`config.mk`:
```
export PLATFORM = ihp-sg13g2
export DESIGN_NAME = headstrip_in_demux
export DESIGN_NICKNAME = d
export VERILOG_FILES = /design/src/rtl/headstrip_in_demux.sv
export SDC_FILE = /design/constraint.sdc
export NUM_CORES = 1
export LEC_CHECK = 0
export ABC_AREA = 0
export BUFFER_PORTS_ARGS = -buffer_cell sg13g2_buf_2
export CAP_MARGIN = 20
export CORE_MARGIN = 30
export CORE_UTILIZATION = 40
export CTS_BUF_LIST = sg13g2_buf_8
export DETAILED_ROUTE_END_ITERATION = 10
export PLACE_DENSITY = 0.59
export SYNTH_ARGS = -nofsm -noshare
export SYNTH_HDL_FRONTEND = slang
export SYNTH_SLANG_ARGS = --single-unit
export TNS_END_PERCENT = 20
```
`constraint.sdc`:
```
create_clock -name clk -period 1.2 [get_ports clk]
set_input_delay 0.18 -clock clk [delete_from_list [all_inputs] [get_ports clk]]
set_output_delay 0.18 -clock clk [all_outputs]
set_load 0.02 [all_outputs]
```
`src/rtl/headstrip_in_demux.sv`:
```
// headstrip_in_demux: strips prefix, captures two 16-bit header fields (MSB first) and forwards the payload of sof/eof framed bytes.
//   Ports: clk, rst (sync, active-high); in_data[7:0], in_valid, in_sof, in_eof (byte stream in);
//   out_data[7:0], out_valid, out_sof, out_eof, out_abort (payload out, 1-cycle latency);
//   field_0[15:0], field_1[15:0], hdr_valid, hdr_err (header capture and status pulses).
//   Build option HEADSTRIP_CHECK_EN: compare prefix bytes to PRE_VALUE and drop mismatching frames.
module headstrip_in_demux #(
  parameter int          PRE_BYTES = 2,
  parameter logic [15:0] PRE_VALUE = 16'h0102
) (
  input  logic        clk,
  input  logic        rst,
  input  logic [7:0]  in_data,
  input  logic        in_valid,
  input  logic        in_sof,
  input  logic        in_eof,
  output logic [7:0]  out_data,
  output logic        out_valid,
  output logic        out_sof,
  output logic        out_eof,
  output logic        out_abort,
  output logic [15:0] field_0,
  output logic [15:0] field_1,
  output logic        hdr_valid,
  output logic        hdr_err
);
`ifdef HEADSTRIP_CHECK_EN
  localparam bit CHECK_EN = 1'b1;
`else
  localparam bit CHECK_EN = 1'b0;
`endif
  typedef enum logic [2:0] {IDLE, PREFIX, FIELD, PAYLOAD, DROP} state_t;
  state_t      state_q, state_d, hstate;
  logic [2:0]  cnt_q, cnt_d, idx;
  logic [15:0] f0_q, f0_d, f1_q, f1_d;
  logic [7:0]  data_q, data_d;
  logic        valid_q, valid_d, sof_q, sof_d, eof_q, eof_d;
  logic        abort_q, abort_d, hv_q, hv_d, err_q, err_d;
  logic        last_pre, mismatch;
  always_comb begin
    state_d  = state_q;
    cnt_d    = cnt_q;
    f0_d     = f0_q;
    f1_d     = f1_q;
    data_d   = data_q;
    valid_d  = 1'b0;
    sof_d    = 1'b0;
    eof_d    = 1'b0;
    abort_d  = 1'b0;
    hv_d     = 1'b0;
    err_d    = 1'b0;
    // a sof byte always restarts parsing as header byte 0, whatever the current state
    hstate   = in_sof ? ((PRE_BYTES > 0) ? PREFIX : FIELD) : state_q;
    idx      = in_sof ? 3'd0 : cnt_q;
    last_pre = (int'(idx) == PRE_BYTES - 1);
    mismatch = CHECK_EN && (in_data != (idx[0] ? PRE_VALUE[7:0] : PRE_VALUE[15:8]));
    if (in_valid) begin
      abort_d = in_sof && state_q == PAYLOAD;
      err_d   = in_sof && (state_q == PREFIX || state_q == FIELD);
      if (hstate == PREFIX) begin
        if (mismatch || in_eof) begin
          err_d   = 1'b1;
          state_d = (mismatch && !in_eof) ? DROP : IDLE;
        end else begin
          state_d = last_pre ? FIELD : PREFIX;
          cnt_d   = last_pre ? 3'd0 : idx + 3'd1;
        end
      end else if (hstate == FIELD) begin
        if (idx[1:0] == 2'd0) f0_d[15:8] = in_data;
        if (idx[1:0] == 2'd1) f0_d[7:0]  = in_data;
        if (idx[1:0] == 2'd2) f1_d[15:8] = in_data;
        if (idx[1:0] == 2'd3) f1_d[7:0]  = in_data;
        if (idx == 3'd3) begin
          hv_d    = 1'b1;
          state_d = in_eof ? IDLE : PAYLOAD;
          cnt_d   = 3'd0;
        end else if (in_eof) begin
          err_d   = 1'b1;
          state_d = IDLE;
        end else begin
          state_d = FIELD;
          cnt_d   = idx + 3'd1;
        end
      end else if (hstate == PAYLOAD) begin
        // cnt_q==0 marks the first payload byte; it saturates at 1 afterwards
        data_d  = in_data;
        valid_d = 1'b1;
        sof_d   = cnt_q == 3'd0;
        eof_d   = in_eof;
        cnt_d   = 3'd1;
        state_d = in_eof ? IDLE : PAYLOAD;
      end else if (hstate == DROP && in_eof) begin
        state_d = IDLE;
      end
    end
  end
  always_ff @(posedge clk) begin
    if (rst) begin
      state_q <= IDLE;
      cnt_q   <= '0;
      f0_q    <= '0;
      f1_q    <= '0;
      data_q  <= '0;
      valid_q <= 1'b0;
      sof_q   <= 1'b0;
      eof_q   <= 1'b0;
      abort_q <= 1'b0;
      hv_q    <= 1'b0;
      err_q   <= 1'b0;
    end else begin
      state_q <= state_d;
      cnt_q   <= cnt_d;
      f0_q    <= f0_d;
      f1_q    <= f1_d;
      data_q  <= data_d;
      valid_q <= valid_d;
      sof_q   <= sof_d;
      eof_q   <= eof_d;
      abort_q <= abort_d;
      hv_q    <= hv_d;
      err_q   <= err_d;
    end
  end
  assign out_data  = data_q;
  assign out_valid = valid_q;
  assign out_sof   = sof_q;
  assign out_eof   = eof_q;
  assign out_abort = abort_q;
  assign field_0   = f0_q;
  assign field_1   = f1_q;
  assign hdr_valid = hv_q;
  assign hdr_err   = err_q;
endmodule

```
# Yosys cells after proc, flatten, opt, wreduce, memory -nomap -nowiden
# Cells that the tools add are included.
dict set report classes {
  n_addsub 1
  eq_ne 14
  muxes 24
  bitwise 4
  reduce_logical 19
}
# cell count
set op_table {}
lappend op_table {{$mux W3} 13}
lappend op_table {{$reduce_and A4 Y1} 6}
lappend op_table {{$eq A3 B2 Y1 const B} 6}
lappend op_table {{$mux W2} 5}
lappend op_table {{$reduce_or A4 Y1} 2}
lappend op_table {{$eq A3 B1 Y1 const B} 2}
lappend op_table {{$mux W1} 6}
lappend op_table {{$reduce_or A5 Y1} 1}
lappend op_table {{$eq A2 B2 Y1 const B} 2}
lappend op_table {{$not A1 Y1} 4}
lappend op_table {{$reduce_bool A4 Y1} 1}
lappend op_table {{$add A3 B1 Y3 const B} 1}
lappend op_table {{$eq A3 B3 Y1 const B} 1}
lappend op_table {{$logic_and A1 B1 Y1} 3}
lappend op_table {{$logic_not A3 Y1} 1}
lappend op_table {{$ne A3 B2 Y1 const B} 1}
lappend op_table {{$reduce_bool A3 Y1} 1}
lappend op_table {{$eq A2 B1 Y1 const B} 1}
lappend op_table {{$logic_not A2 Y1} 1}
lappend op_table {{$ne A2 B2 Y1 const B} 1}
lappend op_table {{$reduce_and A2 Y1} 1}
lappend op_table {{$reduce_or A2 Y1} 1}
lappend op_table {{$logic_or A1 B1 Y1} 1}
dict set report totals {
  register_bits 52
  inputBits 13
  out_inout_bits 46
  word_cells 75
}

# Longest topological paths before layout
# Gate-level depths: netlist (run 1).
dict set report depth {
  ltp_word 7
  ltp_mapped 6
  mapped_depth_nobuf 4
}

# Worst setup path after synthesis (run 1)
# OpenSTA, ideal clock, no wires.
dict set report synth_path {
  path_kind {register to register}
  startpoint {reg state_q[0]}
  endpoint {reg f0_q[11] (netlist: field_0[11])}
  setup_time_ns 0.124
  arrival_time_ns 0.856
  required_ns 1.076
  slack_ns 0.219
  stages_incl_launch_ff 7
  path_buffers 2
  synth_period_minus_slack_ns 0.981
  cell_sequence {dfrbpq_1 -> buf_8 -> nand2b_2 -> or4_1 -> buf_4 -> mux2_1 -> nor2b_1}
}
dict set report synth_between {
  elab_chain_cells 4
  word_cells_on_any_way 5
  classes_between {2 x eq/ne; 1 x mux; 1 x bitwise; 1 x reduce/logical}
}
# element line
set synth_lines {}
lappend synth_lines {{from (decl)} 32} ;# state_t state_q, state_d, hstate;
lappend synth_lines {{from (signal assigned)} 110} ;# state_q <= state_d;
lappend synth_lines {{$mux W3 *} 52} ;# hstate = in_sof ? ((PRE_BYTES > 0) ? PREFIX : FIELD) : state_q;
lappend synth_lines {{$eq A3 B1 Y1} 59} ;# if (hstate == PREFIX) begin
lappend synth_lines {{$not A1 Y1 (no line)} n/a}
lappend synth_lines {{$reduce_and A4 Y1 (no line) *} n/a}
lappend synth_lines {{to (signal assigned)} 100} ;# f0_q <= '0;
lappend synth_lines {{to (signal assigned)} 112} ;# f0_q <= f0_d;
lappend synth_lines {{to (decl)} 34} ;# logic [15:0] f0_q, f0_d, f1_q, f1_d;
# Every way passes the cells marked *; elsewhere a longest branch is shown, timed or not.
# A chain may end at the register's enable or synchronous reset.

# Worst setup path in the final report (run 1)
dict set report layout_path {
  startpoint {reg state_q[0]}
  endpoint {reg f0_q[14] (netlist: field_0[14])}
}
# Same word-level chain as after synthesis.

==> results of run 1 <==
cell usage in the layout (no fill, tap or decap), types with 2 or more instances in the layout:
master	netlist	routed
mux2_1	24	24
inv_1	5	10
nor2b_1	29	29
nor2_1	5	5
buf_2	3	62
nor4_1	3	3
a21oi_1	22	22
nor3_1	3	3
nand4_1	2	2
tiehi	1	51
buf_1	8	22
nand2_1	34	34
nand3_1	3	3
and4_1	3	3
buf_8	4	9
o21ai_1	5	5
a21o_1	3	3
nor2b_2	2	2
a221oi_1	4	4
dfrbpq_1	51	51
nand2b_1	7	7
power by group through the flow:
| stage | Clock (mW) | Combinational (mW) | Sequential (mW) |
|---|---|---|---|
| finish | 0.971 | 0.107 | 2.31 |
| global route | 1.06 | 0.124 | 2.31 |
| CTS | 0.998 | 0.105 | 2.31 |
| detailed placement | 0 | 0.105 | 2.33 |
| global placement | 0 | 0.106 | 2.33 |
| floorplan | 0 | 0.0653 | 2.33 |
worst max-delay path by stage:
stage	start	endpoint	slack (ns)	depth (start not counted)
floorplan	state_q[0]$_SDFFE_PP0P_	field_0[11]$_SDFFE_PP0P_	0.22	6
global placement	in_valid	field_0[2]$_SDFFE_PP0P_	0.11	6
global route	state_q[0]$_SDFFE_PP0P_	field_0[14]$_SDFFE_PP0P_	0.02	5
detailed placement	in_valid	field_0[4]$_SDFFE_PP0P_	0.08	6
CTS	state_q[0]$_SDFFE_PP0P_	field_0[14]$_SDFFE_PP0P_	0.11	5
finish	state_q[0]$_SDFFE_PP0P_	field_0[14]$_SDFFE_PP0P_	0.11	5
registers in the layout, summed over array words and instances, names as in the netlist:
name / cells
field_0: 16
field_1: 16
out_data: 8
cnt_q: 3
state_q: 2
hdr_err: 1
hdr_valid: 1
out_abort: 1
out_eof: 1
out_sof: 1
out_valid: 1
cell type report:
cell class | count | area (sq um) | share of cell area [%]
Tie cell | 51 | 370 | 6.72
Inverter | 5 | 27.2 | 0.494
Multi-Input combinational cell | 156 | 1650 | 30.0
Sequential cell | 51 | 2500 | 45.4
Clock buffer | 9 | 212 | 3.85
Clock inverter | 5 | 27.2 | 0.494
Timing Repair Buffer | 84 | 722 | 13.1
kinds of logic (layout without fill, tap and decap cells):
group           after synthesis  after routing  synth area share (%)
other cells                   1             51                 0.165
buf+inv                      22            103                  5.37
flops                        51             51                  56.9
mux                          24             24                  9.91
compound gates               35             35                  8.01
simple gates                 97             97                  19.7
what timing repair did:
action,CTS,global route
endpoints found under the setup margin,0,2
gates resized for setup,0,0
setup buffers,0,2
layer usage:
metal	up-vias	global-route usage (%)
Metal3	6	7.66
Metal5	-	0
Metal1	1028	-
Metal4	0	0
Metal2	767	11.0
per-stage QoR:
stage | cell area (sq um) | utilization, % | setup WS (ns) | std cells | hold slack (ns)
after CTS | 5490 | 51.7 | 0.108 | 359 | 0.162
final | 5510 | 51.8 | 0.115 | 361 | 0.175
after global placement | 5250 | 49.4 | 0.113 | 345 | 0.284
after floorplan | 4760 | - | 0.219 | 280 | 0.285
after detailed placement | 5250 | 49.4 | 0.0760 | 345 | 0.291
after global routing | 5510 | 51.8 | 0.0193 | 361 | 0.175
worst max-delay path, cell delays in order (launching register included):
cell and delay, ns:
dfrbpq_1 0.22, nand2b_2 0.15, or4_1 0.19, buf_2 0.15
mux2_1 0.16, nor2b_1 0.09
==> flow_metrics.tcl, run 1 <==
set metrics [dict create \
    critPathRequiredTime_ns 1.25 \
    nFillCells 646 \
    maxCapViolCount 0 \
    wl_metal3_um 4250 \
    r2r-end "field_0[14]$_SDFFE_PP0P_" \
    drv_fanout 0 \
    period_share_pct 90.4 \
    die_h_um 165 \
    vias 1801 \
    top_layer_used "Metal4" \
    grt.overflow.total 0 \
    critPathKind "flip-flop to flip-flop" \
    p_seq_share_pct 68.2 \
    routed_via_density 4.99 \
    ys_seq_area_share_pct 56.9 \
    start_util_pct 41.3 \
    r2r_cells 5 \
    synth_area_sq_um 4390 \
    synth.area.top_cells "dfrbpq_1 57%, mux2_1 9.9%, nor2b_1 6.0%, nand2_1 5.6%, a21oi_1 4.5%" \
    die_area_sq_um 27200 \
    clkSinkCount 51 \
    r2r_slack_ns 0.11 \
    tapCellCount 0 \
    insertedDiodeCount 0 \
    min_path_type "primary input to flip-flop" \
    combPwrFrac_pct 3.2 \
    ys.flop_type "dfrbpq_1" \
    drt-metal2-wl_um 4550 \
    gp_congestion 0.511 \
    p_int_mw 2.90 \
    critPathMaxFanout 8 \
    hold_path_depth 2 \
    powerDensity_nw_per_um2 615 \
    net-switching-power_uw 484 \
    yosys_warnings 1 \
    drt_iter0_drc 112 \
    skew_ns 0.00272 \
    worstPathArrival_ns 1.13 \
    cts_tree "done" \
    status "finished, final reports clean" \
    syn_avg_cell_area_sq_um 19.1 \
    grt_util_all_layers_pct 4.58 \
    start_kind "flip-flop" \
    antenna_found_initial 0 \
    ys_ff_latch 51 \
    yosysTopAreaCellShare_pct 56.9 \
    antenna_left 0 \
    setup_viol 0 \
    grt_pass1_vias 1975 \
    peakVddDrop_mv 10.3 \
    p_leak_nw 339 \
    yosysMostFrequentCell "dfrbpq_1" \
    wl_per_cell_um 24.4 \
    synth.distinct_cells 29 \
    syn_inst 230 \
    die_w_um 165 \
    timing.fmax_mhz 921 \
    clock_path_buffers 2 \
    power_mw 3.39 \
    dr.pass1.iters 4 \
    syn2layout_area_growth_pct 25.4 \
    period_needed_ns 1.09 \
    clkPwrFrac_pct 28.7 \
    finalSetupTns_ns 0 \
    yosys-top-cells-count "51 x dfrbpq_1, 34 x nand2_1, 29 x nor2b_1, 24 x mux2_1, 22 x a21oi_1" \
    yosysTopAreaCell "dfrbpq_1" \
    hold_viol 0 \
    wirelength_um 8820 \
    grt_pass1_wl_um 13400 \
    cts.clk_slew.worst_paths_ns 0.03 \
    insertion_delay_ns 0.17 \
    num_io_pins 59 \
    r2r-start "state_q[0]$_SDFFE_PP0P_" \
    worst_pin_slew_ns 0.185 \
    rows 27 \
    portBuffers 58 \
    worst_setup_path_end_kind "flip-flop" \
    slew_headroom_pct 92.6 \
    layout.nets 371 \
    cts-root-buf "buf_8" \
    switching_share_pct 14.3 \
    grt_max_degree 9 \
    cts_hold_buffers 0 \
    hold_end "hdr_valid$_SDFF_PP0_" \
    cts_buffers 9 \
    slew_violations 0 \
    drive_above_1_share_pct 20.5 \
    hp-start "rst" \
    wl_metal4_um 23 \
    rsz0062_at_grt "false" \
    design.core.area_sq_um 10600 \
    drc_errors 0 \
    dp_hpwl_um 7130 \
    htree_levels 3 \
]
Power figures use the tool's default switching activity.
==> inputs of run 2 (changes only) <==
--- a/config.mk
+++ b/config.mk
@@ -10,7 +10,6 @@
 export CAP_MARGIN = 20
 export CORE_MARGIN = 30
 export CORE_UTILIZATION = 40
-export CTS_BUF_LIST = sg13g2_buf_8
 export DETAILED_ROUTE_END_ITERATION = 10
 export PLACE_DENSITY = 0.59
 export SYNTH_ARGS = -nofsm -noshare
==> run 2 against run 1 <==
  * First-iteration DRC count fell by 6.3%
  * Largest cell class unchanged
  * Register-to-register slack is essentially flat
  * Sequential share of layout area grew 0.68 points
  * Critical path type unchanged
==> flow_metrics.tcl, run 2 (synthesis gave the netlist of run 1 again) <==
set metrics [dict create \
    peakVddDrop_mv 6.03 \
    hold_viol 0 \
    cts_buffers 9 \
    gp_congestion 0.511 \
    antenna_found_initial 0 \
    syn2layout_area_growth_pct 23.5 \
    wl_per_cell_um 24.5 \
    period_share_pct 90.7 \
    slew_violations 0 \
    setup_viol 0 \
    powerDensity_nw_per_um2 563 \
    layout_commonest_cell "buf_2" \
    worst_setup_path_end_kind "flip-flop" \
    cts_hold_buffers 0 \
    design.core.area_sq_um 10600 \
    timing.fmax_mhz 919 \
    finalSetupTns_ns 0 \
    finish.utilization_pct 51.0 \
    grt.overflow.total 0 \
    clock_path_buffers 2 \
    antenna_left 0 \
    status "finished, final reports clean" \
    drv_fanout 0 \
    critPathRequiredTime_ns 1.31 \
    stdcell_count 361 \
    grt_pass1_wl_um 13400 \
    cpPeakStageDelay_ns 0.22 \
    p_leak_nw 341 \
    cts.clk_slew.worst_paths_ns 0.05 \
    clkSinkCount 51 \
    power_mw 3.06 \
    grt_max_degree 9 \
    drive_above_1_share_pct 20.5 \
    insertion_delay_ns 0.23 \
    slew_headroom_pct 92.7 \
    critPathMaxFanout 8 \
    num_io_pins 59 \
    wl_metal4_um 27 \
    die_area_sq_um 27200 \
    drc_errors 0 \
    dr.pass1.iters 4 \
    drt_iter0_drc 105 \
    path_cells "nand2b_2, or4_1, buf_2, mux2_1, nor2b_1" \
    start_kind "flip-flop" \
    cts-root-buf "buf_4" \
    nFillCells 649 \
    critPathKind "flip-flop to flip-flop" \
    cts_resized 0 \
    worstPathArrival_ns 1.19 \
    start_util_pct 41.3 \
    slowest_stage "dfrbpq_1" \
    cts_tree "done" \
    rsz0062_at_grt "false" \
    dp_cells 345 \
    drt-metal2-wl_um 4600 \
    grt_util_all_layers_pct 4.59 \
    portBuffers 58 \
    maxCapViolCount 0 \
    insertedDiodeCount 0 \
    vias 1808 \
    tapCellCount 0 \
    min_path_type "primary input to flip-flop" \
    dp_hpwl_um 7130 \
    period_needed_ns 1.09 \
    final_cell_mix "62 x buf_2, 51 x dfrbpq_1, 51 x tiehi, 34 x nand2_1, 29 x nor2b_1" \
    skew_ns 0.00606 \
    htree_levels 3 \
    wl_metal3_um 4210 \
    rows 27 \
    die_w_um 165 \
    layout.nets 371 \
    grt_pass1_vias 1972 \
    routed_via_density 5.01 \
    worst_pin_slew_ns 0.183 \
    wirelength_um 8830 \
    die_h_um 165 \
]
run 2: changes by cell type in the layout (fill, tap and decap cells not counted):
cell   change
buf_8      -9
buf_4      +9
run 2: path summary, 6_finish.rpt:
check	from	endpoint	slack, ns	depth (start not counted)
max	state_q[0]$_SDFFE_PP0P_	field_0[14]$_SDFFE_PP0P_	0.11	5
min	rst	hdr_valid$_SDFF_PP0_	0.11	2
max reg2reg	state_q[0]$_SDFFE_PP0P_	field_0[14]$_SDFFE_PP0P_	0.11	5
min reg2reg	out_data[3]$_SDFFE_PP0P_	out_data[3]$_SDFFE_PP0P_	0.30	2
run 2: stage by stage:
stage / worst slack (ns) / hold slack, ns / instance area (sq um)
final: 0.112 / 0.113 / 5430
after global routing: 0.0144 / 0.105 / 5430
after CTS: 0.103 / 0.101 / 5410
after detailed placement: 0.0760 / 0.291 / 5250
after global placement: 0.113 / 0.284 / 5250
after floorplan: 0.219 / 0.285 / 4760
run 2: per-layer routing:
layer / part of all wire (%) / GRT usage (%) / vias up
Metal1: - / - / 1024
Metal2: 52 / 11.0 / 776
Metal3: 48 / 7.66 / 8
Metal4: 0.31 / 0 / 0
Metal5: 0 / 0 / -
run 2: worst max-delay path, delay by kind of cell, from the launching register on:
family                 cells  cell delay (ns)
AND/OR/NAND/NOR            3             0.43
flip-flops                 1             0.22
multiplexers               1             0.16
buffers and inverters      1             0.15
run 2: report_power, final:
| part | internal (mW) | switching, mW |
|---|---|---|
| Clock | 0.289 | 0.362 |
| Sequential | 2.29 | 0.00327 |
| Combinational | 0.0325 | 0.0744 |
run 2: layout make-up:
| type | count | area (sq um) | area share, % |
|---|---|---|---|
| sequential | 51 | 2500 | 46.0 |
| inverter | 5 | 27.2 | 0.502 |
| clock inverter | 5 | 27.2 | 0.502 |
| multi-input combinational | 156 | 1650 | 30.4 |
| clock buffer | 9 | 131 | 2.41 |
| tie | 51 | 370 | 6.82 |
| timing repair buffer | 84 | 722 | 13.3 |
run 2: repair_timing:
| action | CTS | global route |
|---|---|---|
| setup buffers | 0 | 2 |
| setup endpoints to repair | 0 | 2 |
| hold endpoints to repair | 0 | 0 |
==> inputs of run 3 (changes only) <==
--- a/config.mk
+++ b/config.mk
@@ -5,13 +5,13 @@
 export SDC_FILE = /design/constraint.sdc
 export NUM_CORES = 1
 export LEC_CHECK = 0
-export ABC_AREA = 0
+export ABC_AREA = 1
 export BUFFER_PORTS_ARGS = -buffer_cell sg13g2_buf_2
 export CAP_MARGIN = 20
 export CORE_MARGIN = 30
-export CORE_UTILIZATION = 40
+export CORE_UTILIZATION = 53
 export DETAILED_ROUTE_END_ITERATION = 10
-export PLACE_DENSITY = 0.59
+export PLACE_DENSITY = 0.77
 export SYNTH_ARGS = -nofsm -noshare
 export SYNTH_HDL_FRONTEND = slang
 export SYNTH_SLANG_ARGS = --single-unit
==> run 3 against run 2 <==
  * Non-clock buffer count is 2 lower
  * First-iteration DRC count is 31% higher
  * Routed wire length is 1.5% higher
  * Flip-flop and latch count stayed put
  * Worst hold slack better by 0.0081 ns
  * Highest routed layer is now Metal5
==> flow_metrics.tcl, run 3 <==
set metrics [dict create \
    design.core.area_sq_um 7680 \
    period_share_pct 90.9 \
    synth.distinct_cells 22 \
    layout.nets 401 \
    critPathRequiredTime_ns 1.30 \
    slowest_stage "dfrbpq_2" \
    cts_buffers 9 \
    htree_levels 3 \
    die_area_sq_um 22200 \
    ys_ff_latch 51 \
    status "finished, final reports clean" \
    pre_cts_ws_ns 0.0559 \
    yosysTopAreaCellShare_pct 59.5 \
    drt_iter0_drc 138 \
    wirelength_um 8970 \
    antenna_left 0 \
    tapCellCount 0 \
    powerDensity_nw_per_um2 579 \
    wl_per_cell_um 22.9 \
    grt_pass1_vias 1998 \
    worst_pin_slew_ns 0.161 \
    drive_above_1_share_pct 21.5 \
    worst_setup_path_end_kind "flip-flop" \
    synth_comb_area_leader "compound AO/OA/AOI/OAI gates" \
    hp-start "rst" \
    period_needed_ns 1.09 \
    synth_area_sq_um 4200 \
    slew_headroom_pct 93.6 \
    cts_tree "done" \
    final_cell_mix "61 x buf_2, 56 x inv_1, 51 x tiehi, 49 x a21oi_1, 49 x dfrbpq_1" \
    start_util_pct 54.7 \
    maxCapViolCount 0 \
    drv_fanout 0 \
    worst_slack_ns 0.109 \
    p_leak_nw 171 \
    cts-root-buf "buf_4" \
    start_kind "flip-flop" \
    worstPathArrival_ns 1.19 \
    critPathKind "flip-flop to flip-flop" \
    rsz0062_at_grt "false" \
    die_w_um 149 \
    die_h_um 149 \
    grt_pass1_wl_um 13100 \
    crit_end "field_1[5]$_SDFFE_PP0P_" \
    critPathMaxFanout 7 \
    routed_via_density 5.10 \
    clkSinkCount 51 \
    cts.clk_slew.worst_paths_ns 0.05 \
    synth-simple-area-share_pct 10.2 \
    yosysTopAreaCell "dfrbpq_1" \
    gp_congestion 0.491 \
    synth_xor_area_share_pct 0.346 \
    insertedDiodeCount 0 \
    min_path_type "primary input to flip-flop" \
    antenna_found_initial 0 \
    cpPeakStageDelay_ns 0.22 \
    yosys_warnings 1 \
    rows 23 \
    vias 1995 \
    skew_ns 0.00350 \
    cp_top_family "buffers and inverters" \
    r2r-end "field_1[5]$_SDFFE_PP0P_" \
    layout_commonest_cell "buf_2" \
    r2r-start "state_q[0]$_SDFFE_PP0P_" \
    finalSetupTns_ns 0 \
    ys_seq_area_share_pct 59.5 \
    crit_path_start "state_q[0]$_SDFFE_PP0P_" \
    cp.depth 8 \
    synth_compound_area_share_pct 19.7 \
    worst-path-buf-inv 3 \
    clock_path_buffers 2 \
    hold_viol 0 \
    drc_errors 0 \
    timing.fmax_mhz 917 \
    ys.flop_type "dfrbpq_1" \
    yosys-top-cells-count "51 x dfrbpq_1, 51 x inv_1, 49 x a21oi_1, 42 x o21ai_1, 22 x nand2_1" \
    peakVddDrop_mv 4.63 \
    setup_viol 0 \
    grt_util_all_layers_pct 5.46 \
    dp_hpwl_um 7340 \
    slew_violations 0 \
    syn_avg_cell_area_sq_um 16.5 \
    r2r_cells 8 \
    insertion_delay_ns 0.23 \
    r2r_slack_ns 0.11 \
    dr.pass1.iters 4 \
    portBuffers 58 \
    synth.area.mux_share_pct 0 \
    syn_inst 255 \
    syn2layout_area_growth_pct 26.7 \
    path_cells "nor2_2, nand2_2, nor2_2, buf_1, nand2b_2, buf_4, buf_1, a21oi_1" \
    grt_max_degree 9 \
    synth.area.top_cells "dfrbpq_1 60%, a21oi_1 11%, o21ai_1 9.1%, inv_1 6.6%, nand2_1 3.8%" \
    grt.overflow.total 0 \
    num_io_pins 59 \
]
-- run 3: changes by cell type after synthesis, sizes merged, moves of 7 or more --
cell | previous run | this run
a21oi | 22 | 49
buf | 17 | 10
inv | 5 | 52
mux2 | 24 | 0
nand2 | 34 | 23
nor2b | 31 | 0
o21ai | 5 | 42
-- run 3: repair_timing --
action | in CTS | in global routing
hold buffers | 0 | 0
setup buffers | 0 | 2
endpoints found under the hold margin | 0 | 0
gates resized for setup | 0 | 2
setup endpoints to repair | 0 | 8
-- run 3: report_power, final --
part | internal (mW) | switching (mW)
registers | 2.30 | 0.00281
clock network | 0.289 | 0.370
logic | 0.0337 | 0.0860
-- run 3: layer usage --
| layer | part of all wire [%] | routed length, um | track usage (%) | vias to the layer above |
|---|---|---|---|---|
| Metal1 | - | - | - | 1077 |
| Metal2 | 56 | 5060 | 14.5 | 875 |
| Metal3 | 41 | 3640 | 8.09 | 41 |
| Metal4 | 2.9 | 264 | 0 | 2 |
| Metal5 | 0.022 | 2 | 0 | - |
-- run 3: per-stage QoR --
| stage | cells | total power [mW] | instance area (sq um) | hold WS (ns) | util [%] |
|---|---|---|---|---|---|
| after detailed placement | 375 | 2.45 | 5140 | 0.278 | 67.0 |
| after global placement | 375 | 2.44 | 5140 | 0.276 | 67.0 |
| after floorplan | 305 | 2.39 | 4560 | 0.233 | - |
| after global routing | 391 | 3.16 | 5320 | 0.105 | 69.3 |
| final | 391 | 3.08 | 5320 | 0.121 | 69.3 |
| after CTS | 389 | 3.09 | 5300 | 0.114 | 69.0 |
-- run 3: worst min path at each step --
stage	end	slack, ns	cells past startpoint
2_1_floorplan	cnt_q[0]$_SDFFE_PP0P_	0.23	1
3_3_place_gp	field_0[9]$_SDFFE_PP0P_	0.28	2
3_5_place_dp	field_0[8]$_SDFFE_PP0P_	0.28	2
4_1_cts	state_q[1]$_SDFFE_PP0P_	0.11	2
5_1_grt	state_q[0]$_SDFFE_PP0P_	0.11	2
6_report	state_q[0]$_SDFFE_PP0P_	0.12	2
-- run 3: kinds of logic after synthesis --
logic type	Yosys count
and+or+nand+nor	49
other	1
AOI/OAI and AO/OA	91
DFF	51
buffers and inverters	62
xor gates and xnor gates	1
-- run 3: final cells by class --
class                      count  area (sq um)
fill                         383          2360
clock buffer                   9           131
clock inverter                 5          27.2
timing repair buffer          82           737
sequential                    51          2500
tie                           51           370
multi-input combinational    141          1270
inverter                      52           285
-- run 3: worst register-to-register path, stage by stage (launching register included) --
cell,delay [ns]
dfrbpq_2,0.22
nor2_2,0.09
nand2_2,0.08
nor2_2,0.06
buf_1,0.12
nand2b_2,0.09
buf_4,0.11
buf_1,0.10
a21oi_1,0.10
